## config.mk

```make
export PLATFORM = asap7
export DESIGN_NAME = multicycle_control
export DESIGN_NICKNAME = d
export VERILOG_FILES = /design/src/rtl/multicycle_control.sv
export SDC_FILE = /design/constraint.sdc
export NUM_CORES = 1
export LEC_CHECK = 0
export BUFFER_PORTS_ARGS = -buffer_cell BUFx4_ASAP7_75t_R
export CORE_ASPECT_RATIO = 0.5
export CORE_MARGIN = 1
export CORE_UTILIZATION = 50
export CORNER = BC
export CTS_CLUSTER_SIZE = 20
export DETAILED_ROUTE_END_ITERATION = 16
export HOLD_SLACK_MARGIN = 5.0
export PLACE_DENSITY = 0.74
export REMOVE_ABC_BUFFERS = 1
export SETUP_SLACK_MARGIN = 30.0
export SKIP_CTS_REPAIR_TIMING = 1
export SYNTH_ARGS = -nofsm -noshare
export SYNTH_HDL_FRONTEND = slang
export SYNTH_SLANG_ARGS = --single-unit
```

## constraint.sdc

```tcl
# times in ps, capacitances in fF
create_clock -name clk -period 215 [get_ports clk]
set_clock_uncertainty 10 [all_clocks]
set_input_delay 43 -clock clk [delete_from_list [all_inputs] [get_ports clk]]
set_output_delay 43 -clock clk [all_outputs]
set_load 2 [all_outputs]
```

## src/rtl/multicycle_control.sv

```systemverilog
// multicycle_control: main control FSM for the multicycle datapath.
// Sequences fetch/decode/execute/memory/writeback and counts retires.
module multicycle_control (
  input  logic        clk,
  input  logic        reset,
  input  logic [5:0]  opcode,
  input  logic        zero,
  input  logic        mem_ready,
  output logic [1:0]  Operation,
  output logic        alu_src_a,
  output logic [1:0]  alu_src_b,
  output logic        iord,
  output logic        mem_read,
  output logic        mem_write,
  output logic        ir_write,
  output logic        pc_en,
  output logic [1:0]  pc_source,
  output logic        reg_write,
  output logic        reg_dst,
  output logic        mem_to_reg,
  output logic        illegal_op,
  output logic [3:0]  state,
  output logic [31:0] retired
);

  typedef enum logic [3:0] {
    FETCH    = 4'd0,
    DECODE   = 4'd1,
    MEMADR   = 4'd2,
    MEMREAD  = 4'd3,
    MEMWB    = 4'd4,
    MEMWRITE = 4'd5,
    EXECUTE  = 4'd6,
    ALUWB    = 4'd7,
    BRANCH   = 4'd8,
    IMMEX    = 4'd9,
    IMMWB    = 4'd10,
    JUMP     = 4'd11
  } state_t;

  localparam logic [5:0] OP_R    = 6'b000000;
  localparam logic [5:0] OP_LW   = 6'b100011;
  localparam logic [5:0] OP_SW   = 6'b101011;
  localparam logic [5:0] OP_BEQ  = 6'b000100;
  localparam logic [5:0] OP_ADDI = 6'b001000;
  localparam logic [5:0] OP_ANDI = 6'b001100;
  localparam logic [5:0] OP_J    = 6'b000010;

  state_t     cur;
  logic [5:0] op_q;
  logic       retiring;
  logic       pc_write, pc_write_cond;
  logic       mr_raw, mw_raw, irw_raw, rw_raw, ill_raw;

  assign state = cur;

  // Retire is taken on the edge that leaves a final instruction state.
  always_comb begin
    retiring = 1'b0;
    case (cur)
      MEMWB, ALUWB, BRANCH, IMMWB, JUMP: retiring = 1'b1;
      MEMWRITE: retiring = mem_ready;
      default: retiring = 1'b0;
    endcase
  end

  // State register, opcode latch and retire counter.
  always_ff @(posedge clk) begin
    if (reset) begin
      cur     <= FETCH;
      op_q    <= 6'd0;
      retired <= 32'd0;
    end else begin
      if (retiring)
        retired <= retired + 32'd1;
      if (cur == DECODE)
        op_q <= opcode;
      case (cur)
        FETCH:
          if (mem_ready) cur <= DECODE;
        DECODE:
          unique case (1'b1)
            opcode == OP_R:
              cur <= EXECUTE;
            opcode == OP_LW || opcode == OP_SW:
              cur <= MEMADR;
            opcode == OP_BEQ:
              cur <= BRANCH;
            opcode == OP_ADDI || opcode == OP_ANDI:
              cur <= IMMEX;
            opcode == OP_J:
              cur <= JUMP;
            default:
              cur <= FETCH;
          endcase
        MEMADR:
          cur <= (op_q == OP_LW) ? MEMREAD : MEMWRITE;
        MEMREAD:
          if (mem_ready) cur <= MEMWB;
        MEMWRITE:
          if (mem_ready) cur <= FETCH;
        EXECUTE: cur <= ALUWB;
        IMMEX:   cur <= IMMWB;
        default: cur <= FETCH;
      endcase
    end
  end

  // Moore decode of datapath controls; fetch strobes wait on memory.
  always_comb begin
    Operation     = 2'b00;
    alu_src_a     = 1'b0;
    alu_src_b     = 2'b00;
    iord          = 1'b0;
    mr_raw        = 1'b0;
    mw_raw        = 1'b0;
    irw_raw       = 1'b0;
    pc_write      = 1'b0;
    pc_write_cond = 1'b0;
    pc_source     = 2'b00;
    rw_raw        = 1'b0;
    reg_dst       = 1'b0;
    mem_to_reg    = 1'b0;
    ill_raw       = 1'b0;
    case (cur)
      FETCH: begin
        mr_raw    = 1'b1;
        alu_src_b = 2'b01;
        irw_raw   = mem_ready;
        pc_write  = mem_ready;
      end
      DECODE: begin
        alu_src_b = 2'b11;
        ill_raw   = !(opcode == OP_R || opcode == OP_LW ||
                      opcode == OP_SW || opcode == OP_BEQ ||
                      opcode == OP_ADDI || opcode == OP_ANDI ||
                      opcode == OP_J);
      end
      MEMADR: begin
        alu_src_a = 1'b1;
        alu_src_b = 2'b10;
      end
      MEMREAD: begin
        mr_raw = 1'b1;
        iord   = 1'b1;
      end
      MEMWB: begin
        rw_raw     = 1'b1;
        mem_to_reg = 1'b1;
      end
      MEMWRITE: begin
        mw_raw = 1'b1;
        iord   = 1'b1;
      end
      EXECUTE: begin
        alu_src_a = 1'b1;
        Operation = 2'b10;
      end
      ALUWB: begin
        rw_raw  = 1'b1;
        reg_dst = 1'b1;
      end
      BRANCH: begin
        alu_src_a     = 1'b1;
        Operation     = 2'b01;
        pc_write_cond = 1'b1;
        pc_source     = 2'b01;
      end
      IMMEX: begin
        alu_src_a = 1'b1;
        alu_src_b = 2'b10;
        Operation = (op_q == OP_ANDI) ? 2'b11 : 2'b00;
      end
      IMMWB: rw_raw = 1'b1;
      JUMP: begin
        pc_write  = 1'b1;
        pc_source = 2'b10;
      end
      default: ;
    endcase
  end

  assign mem_read   = mr_raw & ~reset;
  assign mem_write  = mw_raw & ~reset;
  assign ir_write   = irw_raw & ~reset;
  assign reg_write  = rw_raw & ~reset;
  assign illegal_op = ill_raw & ~reset;
  assign pc_en      = (pc_write | (pc_write_cond & zero)) & ~reset;

endmodule

```

# == Word-level counts from Yosys, hierarchy flattened ==
# Cells that the tools add are included.
# word_totals
elab_cells,75
romBits,0
latch_bits,0
input_bits,10
ram_bits,0
ff_bits,42
output_inout_bits,52
mem_count,0
# op_classes
n_mux,22
div_mod_pow,0
n_bitwise,9
n_eq_ne,22
n_shift,0
n_addsub,1
n_lt_le_gt_ge,0
reduce_logical,18
multipliers,0
# ops
cell,n
$add 32x1->32 const B,1
$pmux 4 s7,1
$pmux 4 s5,1
$eq 6x4->1 const B,3
$eq 6x6->1 const B,3
$eq 4x3->1 const B,4
$eq 4x4->1 const B,4
$mux 4,3
$pmux 2 s3,2
$mux 1,10
$eq 4x2->1 const B,2
$logic_or 1x1->1,8
$and 1x1->1,7
$eq 6x2->1 const B,1
$eq 6x3->1 const B,1
$logic_not 6->1,1
$ne 2x2->1 const B,3
$reduce_or 2->1,3
$reduce_or 5->1,1
$eq 4x1->1 const B,1
$logic_not 4->1,1
$pmux 1 s2,2
$pmux 2 s2,1
$reduce_or 4->1,1
7 further kinds,7

# == Depth between registers and ports, before layout ==
# Gate-level depths: netlist (run 1).
# depth
word_depth,10
mapped_depth,7
ltp_nobuf,5

# == Worst setup path before layout (run 1) ==
# No wires, ideal clock.
# synth_timing
path_kind,reg2reg
start,register retired[6]
end,register retired[27]
arrival_ps,183.4
path_stages_with_launch,7
synth_period_minus_slack_ps,208.4
setup_ps,15.0
n_path_buf,1
setup_slack_ps,6.6
required_ps,190.0
path_cell_list,DFFHQNx1 -> OR4x1 -> BUFx6f -> OR5x1 -> NOR3x1 -> AND4x1 -> AO21x2
# synth_between
elab_chain_cells,1
# synth_lines
item,line_no,rtl
from (decl),23,output logic [31:0] retired
from (signal assigned),75,retired <= retired + 32'd1;
$add 32x1->32,75,
# Every way passes these cells.
# A chain may end at the register's enable or synchronous reset.

# == Worst setup path in the final report (run 1) ==
# layout_timing
start,"register cur[2], in the netlist state[2]"
end,output illegal_op
# layout_between
elab_chain_cells,3
# layout_lines
item,line_no,rtl
from (decl),49,state_t cur;
from (signal assigned),97,cur <= (op_q == OP_LW) ? MEMREAD : MEMWRITE;
$eq 4x1->1,125,case (cur)
$mux 1,125,
$and 1x1->1,187,assign illegal_op = ill_raw & ~reset;
to (decl),21,"output logic illegal_op,"
# Every way passes these cells.

==> metrics.yaml, run 1 <==
logic_synthesis:
  async_flop_share_pct: 0
  syn-cell-area_sq_um: 42.4
  postSynthCellCount: 357
  synthXorXnorAreaFrac_pct: 2.65
  synthSimpleGateAreaFrac_pct: 37.2
  yosys.area_share.adder_pct: 0
  synth_top_flop_cell: "DFFHQNx1"
  ys_seq_area_share_pct: 28.9
  synth_compound_area_share_pct: 21.7
  synth_comb_area_leader: "simple AND/OR/NAND/NOR gates"
  synth.ff_latch_count: 42
  synth.avg_cell_area_sq_um: 0.119
  ys_warn_count: 1
  yosysUniqueCellTypes: 33
setup_path:
  crit_buf_inv: 2
  cp_data_arrival_time_ps: 186
  rr_startpoint: "state[1]$_SDFFE_PP0P_"
  path_class: "reg -> out"
  crit_fanout: 6
  endpoint_kind: "output port"
  worst-endpoint-required_ps: 162
  slowest_delay_ps: 54
  crit_chain: "BUFx6f, AND4x1, AND4x1, BUFx4f"
  cp_slowest_cell: "DFFHQNx2"
  rrSetupSlack_ps: -12
  cp-start-kind: "register"
  worstReg2RegEnd: "retired[22]$_SDFFE_PP0P_"
  r2r_cells: 10
  crit_family: "flip-flops"
  crit_path_frequent_cell: "AND4x1"
power_and_ir_drop:
  p_leak_uw: 0.0494
  ir_drop_uv: 9300
  switching_power_uw: 474
  power_switching_share_pct: 33.5
  p_clk_share_pct: 20.9
  power_density_nw_per_um2: 23500
  comb_power_share_pct: 51.6
  total_power_uw: 1410
  p_int_uw: 940
  p_seq_share_pct: 27.5
cts:
  cts-root-buf: "BUFx4"
  clock_latency_ps: 44
  cts_tree: "built"
  clock_path_buffers: 2
  h-tree-depth: 2
  numCtsBuffers: 5
  clk_pin_slew_ps: 22
  cts_sinks: 42
die:
  num_io_pins: 62
  die_y_microns: 8.51
  core_sq_um: 80.5
  dieWidth_microns: 15.0
  rows: 23
  initial_core_util_pct: 52.7
  die_area_sq_um: 128
hold_path:
  min_to: "op_q[2]$_SDFFE_PP0P_"
  worstHoldStart: "opcode[2]"
  min_path_type: "in -> reg"
  worstHoldPathCells: 2
routing:
  wl_m2_microns: 399
  drc: 0
  dr_wl_m4_microns: 142
  routedWlPerCell_microns: 2.06
  drt.antenna.violating_nets: 0
  finalWirelength_microns: 1110
  num_vias: 4005
  drtIter0Drc: 64
  dr_wl_m3_microns: 540
  vias_per_cell: 7.39
  first_pass_iters: 4
cells_and_area:
  antenna_cells: 0
  fin_area_sq_um: 60.2
  layout_common_cells: "BUFx3 (68), BUFx4 (41), DFFHQNx1 (36), INVx1 (30), BUFx6f (29)"
  synthToLayoutAreaGrowth_pct: 42.1
  drive_gt1_share_pct: 56.5
  utilization_pct: 74.8
  final_common_cell: "BUFx3"
  final_nets: 505
timing:
  max_freq_ghz: 4.19
  fin_crit_ps: 239
  worst_pin_slew_ps: 38.8
  relSlewSlack_pct: 87.9
  hold_viol_final: 0
  final-setup-viol-count: 33
  period_share_pct: 111
  slew_viol_final: 0
  setup_ws_ps: -23.7
  rsz0062_at_grt: "yes"
flow_run:
  maxCapViolations: 0
placed_design:
  place.gp.congestion: 0.561
  place_area_sq_um: 51.7
  io_buffers: 61
  post-place-ws_ps: 2.60
  dp_hpwl_microns: 760
run_status:
  status: "finished with violations"
  violations: "setup timing"
grt:
  grt_pass1_wl_microns: 1580
  grt_start_max_net_pins: 20
  grt_usage_pct: 9.53
  grt_pass1_vias: 3460
  grt-ovfl-total: 0
==> cell families (layout without fill, tap and decap cells) <==
group / Yosys count / after routing
AOI/OAI and AO/OA: 72 / 73
buffers and inverters: 70 / 207
xor gates and xnor gates: 7 / 7
and+or+nand+nor: 166 / 167
DFF: 42 / 42
==> worst max path at each step <==
stage                                to  slack (ps)                    start  depth (start not counted)
2_1_floorplan  retired[19]$_SDFFE_PP0P_         -18    state[0]$_SDFFE_PP0P_                          5
3_3_place_gp   retired[21]$_SDFFE_PP0P_           6  retired[7]$_SDFFE_PP0P_                          5
3_5_place_dp   retired[14]$_SDFFE_PP0P_           3  retired[6]$_SDFFE_PP0P_                          5
4_1_cts                    Operation[1]         -38    state[3]$_SDFFE_PP0P_                          5
5_1_grt                      illegal_op         -28    state[2]$_SDFFE_PP0P_                          4
6_report                     illegal_op         -24    state[2]$_SDFFE_PP0P_                          4
==> registers in the layout (all words and copies together) (netlist names) <==
| signal | count |
|---|---|
| op_q | 6 |
| retired | 32 |
| state | 4 |
==> layout make-up <==
cell class                 instances  area, sq um
multi-input combinational        247         26.8
fill                             393         20.3
timing repair buffer             148         15.6
sequential                        42         12.3
inverter                          51         2.67
clock buffer                       7         1.39
tap                               46         1.34
clock inverter                     1       0.0729
==> power by group through the flow <==
stage | clock, uW | combinational (uW) | sequential [uW]
6_report | 295 | 730 | 388
5_1_grt | 304 | 751 | 389
4_1_cts | 295 | 551 | 385
3_5_place_dp | 0 | 548 | 397
3_3_place_gp | 0 | 548 | 397
2_1_floorplan | 0 | 329 | 438
==> stage by stage <==
step / hold slack, ps / std cells / TNS (ps)
final: 13.2 / 542 / -305
after detailed placement: 44.3 / 483 / 0
after global placement: 44.7 / 483 / 0
after global routing: 11.4 / 542 / -419
after floorplan: 29.0 / 338 / -249
after CTS: 12.8 / 491 / -319
==> Yosys cell counts (2+ instances only) <==
library cell	number	area (sq um)
INVx1	47	2.06
OAI21x1	4	0.467
OA21x2	16	1.63
BUFx6f	4	0.583
OR4x1	19	1.94
OA31x2	3	0.656
XNOR2x2	7	1.12
AO21x2	6	0.612
NAND2x1	14	1.22
AO21x1	9	0.787
AOI211x1	5	0.875
AND5x1	5	0.583
AO32x1	3	0.350
AO211x2	4	0.933
BUFx3	4	0.350
AND4x1	10	1.02
DFFHQNx1	42	12.2
BUFx2	11	0.802
NOR2x1	24	2.10
AO31x2	2	0.467
INVx2	2	0.117
OA211x2	19	2.22
AND2x2	12	1.05
NOR3x1	5	0.802
INVx3	2	0.146
OR3x1	27	2.36
AND3x1	24	2.10
OR5x1	7	0.816
OR2x2	16	1.40
==> per-layer routing <==
layer | GRT usage (%) | part of all wire, %
M6 | 0 | 0
M3 | 19.5 | 48
M5 | 2.43 | 2.9
M4 | 3.76 | 13
M7 | 0 | 0
M2 | 20.6 | 36
Note: power is estimated with default switching activity, not from simulation.
==> run 2, diff against run 1 <==
CORE_UTILIZATION = 25   (was 50)
PLACE_DENSITY = unset   (was 0.74)
==> metrics.yaml, run 2 (synthesis results as in run 1) <==
timing:
  slew_viol_final: 0
  fin_crit_ps: 240
  hold_viol_final: 0
  setup_ws_ps: -25.1
  period_share_pct: 112
  whs_ps: 15.0
  max_freq_ghz: 4.16
  worst_pin_slew_ps: 62.2
  rsz0062_at_grt: "yes"
  relSlewSlack_pct: 80.6
  final-setup-viol-count: 14
  setup_tns_ps: -204
die:
  num_io_pins: 62
  dieWidth_microns: 20.4
  rows: 33
  die_area_sq_um: 229
  initial_core_util_pct: 25.9
  core_sq_um: 164
  die_y_microns: 11.2
placed_design:
  place.gp.congestion: 0.563
  dp_cells: 502
  dp_hpwl_microns: 834
  io_buffers: 61
setup_path:
  crit_chain: "BUFx6f, AND4x1, AND4x1, BUFx4f"
  crit_family: "flip-flops"
  slowest_delay_ps: 58
  cp_slowest_cell: "DFFHQNx2"
  endpoint_kind: "output port"
  path_class: "reg -> out"
  worst-endpoint-required_ps: 162
  cp-start-kind: "register"
  cp_data_arrival_time_ps: 187
  rrSetupSlack_ps: 2
  crit_path_frequent_cell: "AND4x1"
  crit_buf_inv: 2
  crit_fanout: 7
cts:
  numCtsBuffers: 5
  clock_path_buffers: 2
  h-tree-depth: 2
  cts_tree: "built"
  clock_latency_ps: 44
  cts_sinks: 42
  cts-root-buf: "BUFx4"
  clk_pin_slew_ps: 19
power_and_ir_drop:
  ir_drop_uv: 6420
  power_density_nw_per_um2: 22600
  total_power_uw: 1430
  p_leak_uw: 0.0517
routing:
  num_vias: 4017
  drt.antenna.violating_nets: 0
  dr_wl_m3_microns: 582
  drc: 0
  dr_wl_m4_microns: 107
  first_pass_iters: 4
  drtIter0Drc: 102
  wl_m2_microns: 474
  vias_per_cell: 6.84
  routedWlPerCell_microns: 2.04
  finalWirelength_microns: 1200
cells_and_area:
  largest_reg_flops: 32
  fillers: 778
  drive_gt1_share_pct: 59.1
  top_register: "retired"
  final_nets: 530
  final_common_cell: "BUFx3"
  antenna_cells: 0
  synthToLayoutAreaGrowth_pct: 49.1
  layout.cells.non_filler: 587
  layout_common_cells: "BUFx3 (89), DFFHQNx1 (37), BUFx4 (33), BUFx6f (33), INVx1 (28)"
run_status:
  violations: "setup timing"
  status: "finished with violations"
grt:
  grt_start_max_net_pins: 30
  grt_pass1_wl_microns: 1660
  grt-ovfl-total: 0
  grt_usage_pct: 5.65
  grt_pass1_vias: 3390
hold_path:
  min_path_type: "in -> reg"
flow_run:
  maxCapViolations: 0
[run 2: changes by cell type in the layout (fill, tap and decap cells not counted), moves of 4 or more]
| cell | previous run | this run |
|---|---|---|
| INVx2 | 15 | 19 |
| BUFx4 | 41 | 33 |
| BUFx4f | 15 | 22 |
| BUFx3 | 68 | 89 |
| BUFx6f | 29 | 33 |
[run 2: through the flow]
stage               setup slack (ps)  area, sq um  util, %
floorplan                      -17.5         40.6        -
global placement                5.17         52.2     31.9
detailed placement              2.23         52.2     31.9
CTS                            -36.5         53.1     32.5
global route                   -31.1         63.2     38.6
finish                         -25.1         63.2     38.6
[run 2: final timing paths]
path	startpoint	to	cells after the start
setup reg to reg	state[1]$_SDFFE_PP0P_	retired[19]$_SDFFE_PP0P_	8
setup / recovery	state[2]$_SDFFE_PP0P_	illegal_op	4
hold / removal	opcode[0]	op_q[0]$_SDFFE_PP0P_	2
hold reg to reg	op_q[1]$_SDFFE_PP0P_	op_q[1]$_SDFFE_PP0P_	2
[run 2: layer usage]
layer	global-route usage, %	vias up	share of wire, %
M7	0	-	0
M6	0	0	0
M5	1.38	0	2.8
M4	1.64	43	8.9
M3	11.1	244	49
M2	13.3	2132	40
M1	-	1598	-
[run 2: power by group]
| group | leakage, uW | switching, uW | internal (uW) | total (uW) |
|---|---|---|---|---|
| clock | 0.000734 | 109 | 97.1 | 206 |
| sequential | 0.00713 | 33.9 | 356 | 390 |
| combinational | 0.0439 | 357 | 476 | 832 |
| total | 0.0517 | 500 | 929 | 1430 |
[run 2: final cells by class]
cell class	count	area (sq um)	share of cell area [%]
well taps	66	1.92	3.05
clock inverters	1	0.102	0.162
inverters	51	2.67	4.22
clock buffers	7	0.816	1.29
repair buffers	172	18.0	28.5
flip-flops and latches	42	12.3	19.5
multi-input cells	248	27.3	43.2
